`config.mk`:
```
export PLATFORM = asap7
export DESIGN_NAME = piso_tx_flat
export DESIGN_NICKNAME = d
export VERILOG_FILES = /design/src/rtl/piso_tx_if.sv /design/src/rtl/piso_tx.sv /design/src/flat_wrapper.sv
export SDC_FILE = /design/constraint.sdc
export NUM_CORES = 1
export LEC_CHECK = 0
export BUFFER_PORTS_ARGS = -buffer_cell BUFx2_ASAP7_75t_R
export CAP_MARGIN = 20
export CORE_AREA = 2 2 6.1 6.3
export CORNER = WC
export CTS_CLUSTER_SIZE = 16
export DETAILED_ROUTE_END_ITERATION = 12
export DIE_AREA = 0 0 8.1 8.3
export HOLD_SLACK_MARGIN = 10.0
export PLACE_DENSITY_LB_ADDON = 0.12
export SLEW_MARGIN = 20
export SYNTH_ARGS = -nofsm -noshare
export SYNTH_HDL_FRONTEND = slang
export SYNTH_SLANG_ARGS = --single-unit
```
`constraint.sdc`:
```
# times in ps, capacitances in fF
create_clock -name clk -period 360 [get_ports clk]
set_input_delay 72 -clock clk [delete_from_list [all_inputs] [get_ports clk]]
set_output_delay 72 -clock clk [all_outputs]
set_load 5 [all_outputs]
```
`src/rtl/piso_tx_if.sv`:
```
// Load handshake and serial output bundle for piso_tx.
// master = upstream word source / serial sink side, slave = the transmitter.
interface piso_tx_if #(
  parameter int WIDTH = 4
);
  logic [WIDTH-1:0] din;
  logic             load_valid;
  logic             load_ready;
  logic             sout;
  logic             sout_valid;
  logic             busy;
  logic             done;

  modport master (
    output din,
    output load_valid,
    input  load_ready,
    input  sout,
    input  sout_valid,
    input  busy,
    input  done
  );

  modport slave (
    input  din,
    input  load_valid,
    output load_ready,
    output sout,
    output sout_valid,
    output busy,
    output done
  );
endinterface

```
`src/rtl/piso_tx.sv`:
```
// Parallel-in serial-out transmitter: one WIDTH-bit word per frame, one bit per clock.
// Define PIPO_TX_PARITY_EN to append an even-parity bit (done then marks the parity cycle).
module piso_tx #(
  parameter int WIDTH     = 4,
  parameter bit MSB_FIRST = 1'b1
) (
  input  logic     clk,
  input  logic     rst,
  piso_tx_if.slave tx
);
  localparam int            CW   = $clog2(WIDTH) + 1;
  localparam logic [CW-1:0] LAST = CW'(WIDTH - 1);
`ifndef PIPO_TX_PARITY_EN
  localparam logic [CW-1:0] PENULT = CW'(WIDTH - 2);
`endif

  localparam logic [1:0] IDLE  = 2'd0;
  localparam logic [1:0] SHIFT = 2'd1;
`ifdef PIPO_TX_PARITY_EN
  localparam logic [1:0] PAR   = 2'd2;
`endif

  logic [1:0]       state_q, state_d;
  logic [WIDTH-1:0] shreg_q, shreg_d;
  logic [CW-1:0]    cnt_q, cnt_d;
  logic             sout_q, sout_d;
  logic             sout_valid_q, sout_valid_d;
  logic             busy_q, busy_d;
  logic             done_q, done_d;
`ifdef PIPO_TX_PARITY_EN
  logic             par_q, par_d;
`endif

  function automatic logic first_bit(input logic [WIDTH-1:0] w);
    return MSB_FIRST ? w[WIDTH-1] : w[0];
  endfunction

  // Drops the bit just placed on sout so the next one sits at the output end.
  function automatic logic [WIDTH-1:0] shift_out(input logic [WIDTH-1:0] w);
    return MSB_FIRST ? {w[WIDTH-2:0], 1'b0} : {1'b0, w[WIDTH-1:1]};
  endfunction

`ifdef PIPO_TX_PARITY_EN
  function automatic logic even_parity(input logic [WIDTH-1:0] w);
    return ^w;
  endfunction
`endif

  always_comb begin
    state_d      = state_q;
    shreg_d      = shreg_q;
    cnt_d        = cnt_q;
    sout_d       = 1'b0;
    sout_valid_d = 1'b0;
    busy_d       = 1'b0;
    done_d       = 1'b0;
`ifdef PIPO_TX_PARITY_EN
    par_d        = par_q;
`endif
    case (state_q)
      IDLE: begin
        if (tx.load_valid) begin
          state_d      = SHIFT;
          cnt_d        = {CW{1'b0}};
          sout_d       = first_bit(tx.din);
          shreg_d      = shift_out(tx.din);
          sout_valid_d = 1'b1;
          busy_d       = 1'b1;
`ifdef PIPO_TX_PARITY_EN
          par_d        = even_parity(tx.din);
`endif
        end else begin
          state_d = IDLE;
        end
      end
      SHIFT: begin
        // cnt_q is the index of the bit currently on sout.
        if (cnt_q == LAST) begin
`ifdef PIPO_TX_PARITY_EN
          state_d      = PAR;
          sout_d       = par_q;
          sout_valid_d = 1'b1;
          busy_d       = 1'b1;
          done_d       = 1'b1;
`else
          state_d      = IDLE;
`endif
        end else begin
          cnt_d        = cnt_q + {{(CW-1){1'b0}}, 1'b1};
          sout_d       = first_bit(shreg_q);
          shreg_d      = shift_out(shreg_q);
          sout_valid_d = 1'b1;
          busy_d       = 1'b1;
`ifndef PIPO_TX_PARITY_EN
          done_d       = (cnt_q == PENULT);
`endif
        end
      end
`ifdef PIPO_TX_PARITY_EN
      PAR: begin
        state_d = IDLE;
      end
`endif
      default: begin
        state_d = IDLE;
      end
    endcase
  end

  always_ff @(posedge clk or posedge rst) begin
    if (rst) begin
      state_q      <= IDLE;
      shreg_q      <= {WIDTH{1'b0}};
      cnt_q        <= {CW{1'b0}};
      sout_q       <= 1'b0;
      sout_valid_q <= 1'b0;
      busy_q       <= 1'b0;
      done_q       <= 1'b0;
`ifdef PIPO_TX_PARITY_EN
      par_q        <= 1'b0;
`endif
    end else begin
      state_q      <= state_d;
      shreg_q      <= shreg_d;
      cnt_q        <= cnt_d;
      sout_q       <= sout_d;
      sout_valid_q <= sout_valid_d;
      busy_q       <= busy_d;
      done_q       <= done_d;
`ifdef PIPO_TX_PARITY_EN
      par_q        <= par_d;
`endif
    end
  end

  assign tx.load_ready = (state_q == IDLE);
  assign tx.sout       = sout_q;
  assign tx.sout_valid = sout_valid_q;
  assign tx.busy       = busy_q;
  assign tx.done       = done_q;
endmodule
```
`src/flat_wrapper.sv`:
```
// flat-port wrapper written by rule: the top's interface ports become plain ports
module piso_tx_flat 
#(
  parameter int WIDTH     = 4,
  parameter bit MSB_FIRST = 1'b1
)
  (clk, rst, tx_din, tx_load_valid, tx_load_ready, tx_sout, tx_sout_valid, tx_busy, tx_done);
  piso_tx_if #(.WIDTH(WIDTH)) tx_i ();
  input  logic clk;
  input  logic rst;
  input wire logic [$bits(tx_i.din)-1:0] tx_din;
  input wire logic [$bits(tx_i.load_valid)-1:0] tx_load_valid;
  output wire logic [$bits(tx_i.load_ready)-1:0] tx_load_ready;
  output wire logic [$bits(tx_i.sout)-1:0] tx_sout;
  output wire logic [$bits(tx_i.sout_valid)-1:0] tx_sout_valid;
  output wire logic [$bits(tx_i.busy)-1:0] tx_busy;
  output wire logic [$bits(tx_i.done)-1:0] tx_done;
  assign tx_i.din = tx_din;
  assign tx_i.load_valid = tx_load_valid;
  assign tx_load_ready = tx_i.load_ready;
  assign tx_sout = tx_i.sout;
  assign tx_sout_valid = tx_i.sout_valid;
  assign tx_busy = tx_i.busy;
  assign tx_done = tx_i.done;
  piso_tx #(.WIDTH(WIDTH), .MSB_FIRST(MSB_FIRST)) u_core (.clk(clk), .rst(rst), .tx(tx_i));
endmodule
```
`asap7_excerpts/config.mk`:
```
# From asap7/config.mk (excerpt)
# The design's config.mk overrides what is set with ?=.
export DONT_USE_CELLS          = *x1p*_ASAP7* *xp*_ASAP7*
export DONT_USE_CELLS          += SDF* ICG*
export MIN_ROUTING_LAYER       ?= M2
export MIN_CLK_ROUTING_LAYER   ?= M4
export MAX_ROUTING_LAYER       ?= M7
```
`asap7_excerpts/tech.lef`:
```
# From asap7/lef/asap7_tech_1x_201209.lef (excerpt)
LAYER M1
  TYPE ROUTING ;
  DIRECTION VERTICAL ;
  PITCH 0.036 ;
  WIDTH 0.018 ;
END M1
LAYER M2
  TYPE ROUTING ;
  DIRECTION HORIZONTAL ;
  WIDTH 0.018 ;
  PITCH 0.045 0.036 ;
END M2
LAYER M3
  TYPE ROUTING ;
  DIRECTION VERTICAL ;
  PITCH 0.036 ;
  WIDTH 0.018 ;
END M3
LAYER M4
  TYPE ROUTING ;
  DIRECTION HORIZONTAL ;
  PITCH 0.048 ;
  WIDTH 0.024 ;
END M4
LAYER M5
  TYPE ROUTING ;
  DIRECTION VERTICAL ;
  PITCH 0.048 ;
  WIDTH 0.024 ;
END M5
LAYER M6
  TYPE ROUTING ;
  DIRECTION HORIZONTAL ;
  PITCH 0.064 ;
  WIDTH 0.032 ;
END M6
LAYER M7
  TYPE ROUTING ;
  DIRECTION VERTICAL ;
  PITCH 0.064 ;
  WIDTH 0.032 ;
  TYPE ROUTING ;
  DIRECTION VERTICAL ;
END M7
# From asap7/lef/asap7sc7p5t_28_R_1x_220121a.lef (excerpt)
SITE asap7sc7p5t
  CLASS CORE ;
  SIZE 0.054 BY 0.270 ;
END asap7sc7p5t
```
`asap7_excerpts/setRC.tcl`:
```
# From asap7/setRC.tcl (excerpt)
# Resistance in kohm and capacitance in fF, per um of wire. Final timing uses extracted values instead.
set_layer_rc -layer M2 -resistance 4.62311E-02 -capacitance 1.84542E-01
set_layer_rc -layer M3 -resistance 3.63251E-02 -capacitance 1.53955E-01
set_layer_rc -layer M4 -resistance 2.03083E-02 -capacitance 1.89434E-01
set_layer_rc -layer M5 -resistance 1.93005E-02 -capacitance 1.71593E-01
set_layer_rc -layer M6 -resistance 1.18619E-02 -capacitance 1.76146E-01
set_layer_rc -layer M7 -resistance 1.25311E-02 -capacitance 1.47030E-01
set_wire_rc -signal -resistance 3.23151E-02 -capacitance 1.73323E-01
set_wire_rc -clock -resistance 5.13971E-02 -capacitance 1.44549E-01
```
`asap7_excerpts/cells.lib`:
```
/* An excerpt, not the whole library; the values are those that the flow read. It holds, for a
   selection of cell families, the type with the most total area after synthesis of the first run.
   It also covers part of the worst setup path after layout of the first run. Some of that path's
   arcs have their delay table, in full. Further tables are examples, with their first few index
   points only. All files have the units and conditions of the first. Other cells, attributes and
   tables are omitted. */
/* asap7/lib/NLDM/asap7sc7p5t_AO_RVT_SS_nldm_211120.lib.gz */
library (asap7sc7p5t_AO_RVT_SS_nldm_211120) {
  delay_model : table_lookup;
  capacitive_load_unit (1,ff);
  leakage_power_unit : "1pW";
  time_unit : "1ps";
  voltage_unit : "1V";
  nom_temperature : 100;
  nom_voltage : 0.63;
  operating_conditions (PVT_0P63V_100C) {
    process : 1;
    temperature : 100;
    voltage : 0.63;
  }
  cell (AO32x1_ASAP7_75t_R) {
    area : 0.11664;
    leakage_power () {
      value : 1602.66;
    }
    pin (Y) {
      direction : output;
      function : "(A1 * A2 * A3) + (B1 * B2)";
      max_capacitance : 46.08;
    }
    pin (A1) {
      direction : input;
      capacitance : 0.466978;
      rise_capacitance : 0.464106;
      fall_capacitance : 0.466978;
    }
    pin (A2) {
      direction : input;
      capacitance : 0.382854;
      rise_capacitance : 0.382854;
      fall_capacitance : 0.380172;
    }
    pin (A3) {
      direction : input;
      capacitance : 0.431154;
      rise_capacitance : 0.431154;
      fall_capacitance : 0.427334;
    }
    pin (B1) {
      direction : input;
      capacitance : 0.415392;
      rise_capacitance : 0.415392;
      fall_capacitance : 0.415157;
    }
    pin (B2) {
      direction : input;
      capacitance : 0.373094;
      rise_capacitance : 0.373094;
      fall_capacitance : 0.368904;
    }
  }
}
/* asap7/lib/NLDM/asap7sc7p5t_INVBUF_RVT_SS_nldm_220122.lib.gz */
library (asap7sc7p5t_INVBUF_RVT_SS_nldm_211120) {
  lu_table_template (delay_template_7x7_x1) {
    variable_1 : input_net_transition;
    variable_2 : total_output_net_capacitance;
  }
  power_lut_template (power_template_7x7_x1) {
    variable_1 : input_transition_time;
    variable_2 : total_output_net_capacitance;
  }
  cell (BUFx3_ASAP7_75t_R) {
    area : 0.08748;
    pin (Y) {
      direction : output;
      function : "A";
      max_capacitance : 92.16;
      timing () {
        related_pin : "A";
        timing_sense : positive_unate;
        timing_type : combinational;
        cell_fall (delay_template_7x7_x1) {
          index_1 ("5, 10, 20, 40, 80, 160, 320");
          index_2 ("1.44, 2.88, 5.76, 11.52, 23.04, 46.08, 92.16");
          values ( \
            "24.8193, 28.1881, 33.8516, 43.8214, 62.7618, 100.097, 174.548", \
            "26.432, 29.8185, 35.4588, 45.4512, 64.3912, 101.754, 176.216", \
            "30.0864, 33.4763, 39.1304, 49.1311, 68.0859, 105.434, 179.877", \
            "37.0392, 40.4033, 46.0787, 56.0753, 74.8951, 112.239, 186.67", \
            "47.6339, 51.3206, 57.2445, 67.4644, 86.3942, 123.388, 197.774", \
            "61.529, 65.5229, 72.0153, 82.5057, 101.724, 138.992, 212.794", \
            "79.2514, 83.8899, 91.0093, 102.165, 121.673, 158.937, 233.361" \
          );
        }
      }
    }
    pin (A) {
      direction : input;
      capacitance : 0.587707;
      rise_capacitance : 0.587656;
      fall_capacitance : 0.587707;
    }
  }
  cell (INVx1_ASAP7_75t_R) {
    area : 0.04374;
    leakage_power () {
      value : 707.158;
    }
    pin (Y) {
      direction : output;
      function : "!A";
      max_capacitance : 46.08;
      internal_power () {
        related_pin : "A";
        rise_power (power_template_7x7_x1) {
          index_1 ("5, 10, 20");
          index_2 ("0.72, 1.44, 2.88");
          values ( \
            "0.0958784, 0.0973585, 0.0984107", \
            "0.0931376, 0.0952473, 0.0964876", \
            "0.0899971, 0.0914557, 0.09301" \
          );
        }
      }
    }
    pin (A) {
      direction : input;
      capacitance : 0.578766;
      rise_capacitance : 0.578766;
      fall_capacitance : 0.578112;
    }
  }
}
/* asap7/lib/NLDM/asap7sc7p5t_OA_RVT_SS_nldm_211120.lib.gz */
library (asap7sc7p5t_OA_RVT_SS_nldm_211120) {
  cell (OA21x2_ASAP7_75t_R) {
    area : 0.10206;
    leakage_power () {
      value : 2495.68;
    }
    pin (Y) {
      direction : output;
      function : "(A1 * B) + (A2 * B)";
      max_capacitance : 92.16;
    }
    pin (A1) {
      direction : input;
      capacitance : 0.513005;
      rise_capacitance : 0.508331;
      fall_capacitance : 0.513005;
    }
    pin (A2) {
      direction : input;
      capacitance : 0.542924;
      rise_capacitance : 0.542924;
      fall_capacitance : 0.542145;
    }
    pin (B) {
      direction : input;
      capacitance : 0.531608;
      rise_capacitance : 0.531608;
      fall_capacitance : 0.525547;
    }
  }
}
/* asap7/lib/NLDM/asap7sc7p5t_SEQ_RVT_SS_nldm_220123.lib */
library (asap7sc7p5t_SEQ_RVT_SS_nldm_220123) {
  power_lut_template (passive_power_template_7x1) {
    variable_1 : input_transition_time;
  }
  cell (DFFASRHQNx1_ASAP7_75t_R) {
    area : 0.37908;
    leakage_power () {
      value : 4004.39;
    }
    pin (QN) {
      direction : output;
      function : "IQN";
      max_capacitance : 46.08;
    }
    pin (CLK) {
      direction : input;
      capacitance : 0.433982;
      rise_capacitance : 0.433982;
      fall_capacitance : 0.433396;
      internal_power () {
        when : "(!D * !RESETN * !SETN * !QN)";
        rise_power (passive_power_template_7x1) {
          index_1 ("5, 10");
          values ( \
            "0.212268, 0.210696" \
          );
        }
      }
    }
    pin (D) {
      direction : input;
      capacitance : 0.527811;
      rise_capacitance : 0.527811;
      fall_capacitance : 0.521693;
    }
    pin (RESETN) {
      direction : input;
      capacitance : 0.704025;
      rise_capacitance : 0.704025;
      fall_capacitance : 0.701066;
    }
    pin (SETN) {
      direction : input;
      capacitance : 1.02641;
      rise_capacitance : 1.02641;
      fall_capacitance : 1.0259;
    }
    ff (IQN,IQNN) {
      clear : "!SETN";
      clocked_on : "CLK";
      next_state : "!D";
      preset : "!RESETN";
    }
  }
}
/* asap7/lib/NLDM/asap7sc7p5t_SIMPLE_RVT_SS_nldm_211120.lib.gz */
library (asap7sc7p5t_SIMPLE_RVT_SS_nldm_211120) {
  lu_table_template (delay_template_7x7_x1) {
    variable_1 : input_net_transition;
    variable_2 : total_output_net_capacitance;
  }
  cell (NOR2x1_ASAP7_75t_R) {
    area : 0.08748;
    pin (Y) {
      direction : output;
      function : "(!A * !B)";
      max_capacitance : 46.08;
      timing () {
        related_pin : "A";
        timing_sense : negative_unate;
        timing_type : combinational;
        cell_rise (delay_template_7x7_x1) {
          index_1 ("5, 10, 20, 40, 80, 160, 320");
          index_2 ("0.72, 1.44, 2.88, 5.76, 11.52, 23.04, 46.08");
          values ( \
            "13.9447, 18.5948, 27.7935, 46.1048, 82.6606, 155.765, 301.882", \
            "15.5768, 20.2614, 29.4979, 47.8339, 84.4189, 157.523, 303.64", \
            "18.4022, 23.1218, 32.4145, 50.7577, 87.365, 160.451, 306.575", \
            "22.2957, 27.9085, 37.6717, 56.067, 92.5607, 165.852, 312.005", \
            "26.8562, 33.9783, 45.6601, 66.0198, 102.768, 176.001, 321.897", \
            "31.4828, 40.9986, 56.349, 81.5461, 122.905, 196.282, 341.894", \
            "34.6355, 47.5962, 68.7047, 101.421, 152.659, 235.855, 382.04" \
          );
        }
      }
    }
    pin (A) {
      direction : input;
      capacitance : 0.940205;
      rise_capacitance : 0.913092;
      fall_capacitance : 0.940205;
    }
    pin (B) {
      direction : input;
      capacitance : 0.955654;
      rise_capacitance : 0.955654;
      fall_capacitance : 0.953931;
    }
  }
}
```
; Use of the excerpt's cells after synthesis of the first run
[synth_cells_by_type]
columns = lib_cell, n, total_area_um2
row1 = DFFASRHQNx1, 10, 3.791
row2 = INVx1, 11, 0.481
row3 = OA21x2, 4, 0.408
row4 = AO32x1, 3, 0.350
row5 = NOR2x1, 2, 0.175
row6 = BUFx3, 1, 0.087
row7 = other types (14), 20, 1.939
row8 = all cells, 51, 7.232

; Cell delays on the worst setup path of the routed design of the first run
; Loads are pin plus wire capacitance. Wire resistance can move a delay away from a plain table lookup.
[layout_path_start]
kind = register to register
launch_clk_at_ps = 56.6
[layout_arcs]
columns = lib_cell, pins, edge_in_out, wire_delay_in_ps, input_slew_ps, load_cap_fF, arc_delay_ps
row1 = DFFASRHQNx1, CLK->QN, rise->fall, 0.0, 28.1, 2.61, 109.5
row2 = BUFx3, A->Y, fall->fall, 0.1, 57.7, 1.97, 43.0
row3 = NOR2x1, A->Y, fall->rise, 0.2, 15.9, 0.47, 15.6
row4 = AO32x1, A3->Y, rise->rise, 0.0, 24.5, 5.77, 72.4
row5 = OR2x2, A->Y, rise->rise, 0.9, 92.8, 0.57, 49.7
row6 = OA21x2, B->Y, rise->rise, 0.0, 14.7, 0.66, 30.8
[layout_path_end]
arrival_ps = 378.8
required_time_ps = 391.6
setup_slack_ps = 12.8

==> results of run 1 <==
==> sequential cells by signal (all words and copies together), names as in the netlist <==
signal and flops:
u_core.tx.done 1, u_core.tx.sout_valid 1, u_core.cnt_q 3, u_core.tx.sout 1, u_core.shreg_q 3, u_core.state_q 1
==> through the flow <==
| stage | hold slack [ps] | instance area (um2) | power, W | cells |
|---|---|---|---|---|
| 6_report | 41.7 | 9.11 | 0.000132 | 101 |
| 5_1_grt | 39.2 | 9.11 | 0.000138 | 101 |
| 4_1_cts | 43.1 | 9.03 | 0.000131 | 100 |
| 3_5_place_dp | 105 | 8.81 | 0.000117 | 97 |
| 3_3_place_gp | 106 | 8.81 | 0.000116 | 97 |
| 2_1_floorplan | 76.6 | 7.63 | 0.000113 | 60 |
==> metal layers <==
metal	up-vias	track usage	share of wire
M1	185	-	-
M2	243	0.0460	0.37
M3	26	0.0446	0.46
M4	7	0.0186	0.12
M5	0	0.0162	0.048
M6	0	0	0
M7	-	0	0
==> final cells by class <==
| class | instances | area, um2 |
|---|---|---|
| tie | 10 | 0.437 |
| inverter | 12 | 0.539 |
| tap | 30 | 0.875 |
| sequential | 10 | 3.79 |
| fill | 100 | 7.07 |
| clock buffer | 3 | 0.219 |
| timing repair buffer | 15 | 1.11 |
| multi-input combinational | 21 | 2.14 |
==> critical path: stages, from the launching register on <==
cell	delay [ps]
DFFASRHQNx1	110
BUFx3	43
NOR2x1	16
AO32x1	72
OR2x2	50
OA21x2	31
==> how the worst max path moves through the flow <==
stage	from	endpoint	slack, ps	depth (start not counted)
finish	u_core.state_q[0]	u_core.shreg_q[3]	13	5
detailed placement	u_core.state_q[0]	u_core.shreg_q[3]	39	4
global placement	u_core.state_q[0]	u_core.shreg_q[3]	45	4
floorplan	u_core.state_q[0]	u_core.shreg_q[1]	5	6
CTS	u_core.state_q[0]	tx_load_ready	7	2
global route	u_core.state_q[0]	u_core.shreg_q[3]	2	5
==> timing repair <==
item                                    in CTS  in global routing
hold buffers                                 0                  0
setup buffers                                0                  1
endpoints found under the setup margin       0                  1
==> power groups by stage <==
stage | sequential, W | clock [W] | combinational [W]
2_1_floorplan | 0.0000483 | 0 | 0.0000651
3_3_place_gp | 0.0000469 | 0 | 0.0000691
3_5_place_dp | 0.0000474 | 0 | 0.0000695
4_1_cts | 0.0000468 | 0.0000146 | 0.0000697
5_1_grt | 0.0000468 | 0.0000159 | 0.0000750
6_report | 0.0000461 | 0.0000145 | 0.0000713
==> cells in the final DEF (no fill, tap or decap) <==
master / Yosys / routed
OR2x2: 1 / 1
OA21x2: 4 / 4
NAND2x1: 3 / 3
BUFx3: 1 / 1
AO32x1: 3 / 3
NOR2x1: 2 / 2
AND2x2: 1 / 1
INVx2: 1 / 1
XOR2x2: 1 / 1
BUFx2: 3 / 17
TIEHIx1: 1 / 10
OA211x2: 1 / 1
DFFASRHQNx1: 10 / 10
AO21x1: 1 / 1
AO22x1: 1 / 1
AND4x1: 1 / 1
INVx1: 11 / 11
OR3x1: 2 / 2
==> cells by family (layout without fill, tap and decap cells) <==
family,after synthesis,count (layout),share of synthesized area
xor+xnor,1,1,0.0222
other cells,1,10,0.00605
buf+inv,19,30,0.173
compound gates,10,10,0.151
flops,10,10,0.524
simple gates,10,10,0.123
==> metrics.cfg, run 1 <==
[timing]
timing.fmax_mhz = 2880
final_hold_viol_count = 0
tns_ps = 0
drv_slew = 0
tightest_slew_ps = 130
slew-limit-headroom = 0.595
finalCriticalPeriod_ps = 347
worst_clock_skew_ps = 4.34
rsz0062_at_grt = no
postLayoutSetupSlackWorst_ps = 12.8
timing.final.crit_share = 0.965
setup_viol = 0

[power]
power.clock.fraction = 0.110
vdd_ir_drop_max_mv = 3.03
power.density_mw_per_mm2 = 14500
power_report.internal_total_w = 0.0000813
p_leak_nw = 71.8
power.switching_w = 0.0000505
power.share.switching = 0.383
power.share.combinational = 0.540
power.share.sequential = 0.350

[drt]
vias = 461
route.antenna.remaining_nets = 0
via_per_inst = 4.56
drt-wirelength-per-cell_um = 1.24
routed-wl-m4_um = 15
m3_wirelength_um = 57
drt-total-wl_um = 125
residual_drc_count = 0
dr.first_iter.drc_count = 14
drt_first_pass_iters = 3
wire_length_the_detailed_router_placed_on_m2_um = 46

[run_status]
outcome = finished clean

[synth]
synth.lib_cells_used.distinct = 20
avg_cell_area_syn_um2 = 0.142
synth_warnings = 1
synth-main-ff-cell = DFFASRHQNx1
synth.area.top_cells = DFFASRHQNx1 52%, INVx1 6.7%, OA21x2 5.6%
mappedNetlistArea_um2 = 7.23
yosys.cell_count.top_type = INVx1
sequential_area_share_after_synthesis = 0.524
synth.cells.most_frequent = 11 x INVx1, 10 x DFFASRHQNx1, 4 x OA21x2
fraction_of_post_synthesis_cell_area_in_the_top_cell_type_by_area = 0.524
synth_seq_cells = 10
synth_cells = 51
yosys.area.top_type = DFFASRHQNx1
synthArstFlopShare = 1.00

[global_routing]
track_usage = 0.0252
maximum_number_of_pins_on_one_net_before_global_route_repair = 11
grt_first_pass_wirelength_um = 205
vias_in_the_first_global_route = 467
gr-total-overflow = 0

[final_layout]
area_growth_pct = 26.0
final_nets = 80
drive_gt1_frac = 0.380
finish.utilization = 0.563
n_antenna_cell = 0

[clock_network]
cts.path.max_buffers = 2
path_clk_slew_ps = 28
clock_sinks = 10
cell_at_the_root_of_the_clock_tree = BUFx2
cts-buffers-inserted = 3
cts_repair_resize_count = 0
tritoncts_clock_tree = done
clock_tree.htree_level_count = 1
clk-insertion-delay-late_ps = 57

[placement]
place_congestion = 0.518
place_ws_ps = 39.3
post-dp-hpwl_um = 102
total_of_buffers_placed_on_input_and_output_ports = 11

[setup_path]
worstReg2RegStart = u_core.state_q[0]
timing.rr.end = u_core.shreg_q[3]
ff2ff_setup_slack_ps = 13
worstPathRequired_ps = 392
worstSetupPathType = flip-flop to flip-flop
cp_data_arrival_time_ps = 379
critPathCaptureType = flip-flop
rr_worst_depth = 5
critPathMaxFanout = 8
setup_crit_start_kind = flip-flop

[die]
top_level_ports = 12
start_util = 0.447
dieWidth_um = 8.10
die_height_um = 8.30
rows = 15
core-area_um2 = 16.2
dieArea_um2 = 67.2

[job]
max_cap_violations = 0

[min_path]
worstHoldPathType = input pin to asynchronous set/reset pin

No activity file was read; power rests on OpenSTA's default activity.
==> run 2: changes to the inputs <==
REMOVE_ABC_BUFFERS = 1   (was default)
SLEW_MARGIN = 0   (was 20)
clock period = 300 ps   (was 360 ps; I/O delays follow)
==> metrics.cfg, run 2 (synthesized netlist as in run 1, its figures left out) <==
[run_status]
outcome = finished with violations
failed_checks = negative setup slack

[final_layout]
commonest_non_fill_non_tap_cells_in_the_layout = 17 x BUFx2, 10 x INVx1, 10 x DFFASRHQNx1, 10 x TIEHIx1, 4 x OA21x2
finish.utilization = 0.595
n_antenna_cell = 0
drive_gt1_frac = 0.440
final_nets = 83
layout_commonest_cell = BUFx2
largest_registers = u_core.cnt_q (3), u_core.shreg_q (3)
area_growth_pct = 33.3

[timing]
final_hold_viol_count = 0
tightest_slew_ps = 131
slew-limit-headroom = 0.592
timing.final.crit_share = 1.01
rsz0062_at_grt = yes
drv_slew = 0
timing.fmax_mhz = 3290
postLayoutSetupSlackWorst_ps = -4.31
final.hold.worst_slack_ps = 27.7
worst_clock_skew_ps = 4.50
tns_ps = -4.31
setup_viol = 1
finalCriticalPeriod_ps = 304

[placement]
post-dp-hpwl_um = 109
place_congestion = 0.504
total_of_buffers_placed_on_input_and_output_ports = 11

[setup_path]
critPathSlowestCell = DFFASRHQNx1
setup_crit_start_kind = flip-flop
critPathCaptureType = primary output
max_stage_delay_on_crit_path_ps = 113
worstSetupPathType = flip-flop to primary output
worstPathRequired_ps = 240
critPathBufInv = 2
cp_top_family = flip-flops
critPathMaxFanout = 4
cp_data_arrival_time_ps = 244
critical_path.cell_chain = BUFx3 > BUFx6f

[drt]
drt_first_pass_iters = 2
drt-total-wl_um = 133
residual_drc_count = 0
dr.first_iter.drc_count = 26
route.antenna.remaining_nets = 0
drt-wirelength-per-cell_um = 1.27
via_per_inst = 4.48
vias = 470

[die]
dieArea_um2 = 67.2
die_height_um = 8.30
rows = 15
top_level_ports = 12
start_util = 0.447
core-area_um2 = 16.2
dieWidth_um = 8.10

[global_routing]
track_usage = 0.0260
vias_in_the_first_global_route = 475
maximum_number_of_pins_on_one_net_before_global_route_repair = 11
gr-total-overflow = 0
grt_first_pass_wirelength_um = 218

[power]
power.clock.fraction = 0.154
vdd_ir_drop_max_mv = 4.41
power.density_mw_per_mm2 = 18400
p_leak_nw = 83.2
power.share.combinational = 0.531
power.switching_w = 0.0000636
total_power_w = 0.000177
power.share.sequential = 0.315
power_report.internal_total_w = 0.000113
power.share.switching = 0.359

[clock_network]
clock_sinks = 10
cts.path.max_buffers = 2
clock_tree.htree_level_count = 1
tritoncts_clock_tree = done
path_clk_slew_ps = 32
cts-buffers-inserted = 3
cell_at_the_root_of_the_clock_tree = BUFx2
clk-insertion-delay-late_ps = 58

[job]
max_cap_violations = 0

[min_path]
worstHoldPathType = input pin to asynchronous set/reset pin

==> run 2: cell count changes in the layout (fill, tap and decap cells not counted) <==
cell | previous run | this run
AO32x1 | 3 | 2
AO32x2 | 0 | 1
BUFx3 | 1 | 3
BUFx6f | 0 | 1
BUFx8 | 0 | 1
INVx1 | 11 | 10
INVx2 | 1 | 2
==> run 2: repair_timing <==
item | CTS | global route
setup buffers | 1 | 0
pin swaps | 0 | 2
setup endpoints to repair | 4 | 3
hold buffers | 0 | 0
resized for setup | 6 | 2
==> run 2: area by class of cell <==
type                    count  area [um2]
flip-flops and latches     10        3.79
inverters                  12       0.554
fillers                    84        6.55
repair buffers             18        1.43
tie cells                  10       0.437
well taps                  30       0.875
multi-input cells          21        2.16
clock buffers               4       0.394
==> run 2: power groups by stage <==
| stage | Combinational (W) | Clock [W] | Sequential (W) |
|---|---|---|---|
| after global routing | 0.0000989 | 0.0000289 | 0.0000566 |
| after CTS | 0.0000938 | 0.0000272 | 0.0000559 |
| after global placement | 0.0000877 | 0 | 0.0000560 |
| after detailed placement | 0.0000884 | 0 | 0.0000565 |
| final | 0.0000941 | 0.0000273 | 0.0000557 |
| after floorplan | 0.0000576 | 0 | 0.0000629 |
==> run 2: worst register-to-register path, stage delays in order (launching register included) <==
cell,delay (ps)
DFFASRHQNx1,113
NOR2x1,24
AO32x2,62
OR2x2,39
OA21x2,30
==> run 2: path summary, 6_finish.rpt <==
path                                   startpoint              endpoint  slack, ps  cells past startpoint
worst max-delay path            u_core.state_q[0]         tx_load_ready         -4                      2
worst min-delay path                          rst       u_core.cnt_q[0]         28                      2
worst max register to register  u_core.state_q[0]     u_core.shreg_q[3]          4                      4
worst min register to register  u_core.shreg_q[1]     u_core.shreg_q[1]        106                      2
max in group asynchronous                     rst  u_core.tx.sout_valid        239                      2
min in group clk                        tx_din[3]        u_core.tx.sout         31                      2
==> run 2: metrics by stage <==
stage / area [um2] / setup slack [ps] / cells
after floorplan: 6.91 / -64.8 / 53
after global placement: 9.03 / -2.15 / 100
after detailed placement: 9.03 / -4.58 / 100
after CTS: 9.61 / -4.31 / 105
after global routing: 9.64 / -11.4 / 105
final: 9.64 / -4.31 / 105
==> run 2: per-layer routing <==
| metal | global-route usage | vias to the layer above | wire, um |
|---|---|---|---|
| M1 | - | 192 | - |
| M2 | 0.0535 | 259 | 57 |
| M3 | 0.0474 | 16 | 61 |
| M4 | 0.0198 | 3 | 12 |
| M5 | 0.00685 | 0 | 2 |
| M6 | 0 | 0 | 0 |
| M7 | 0 | - | 0 |
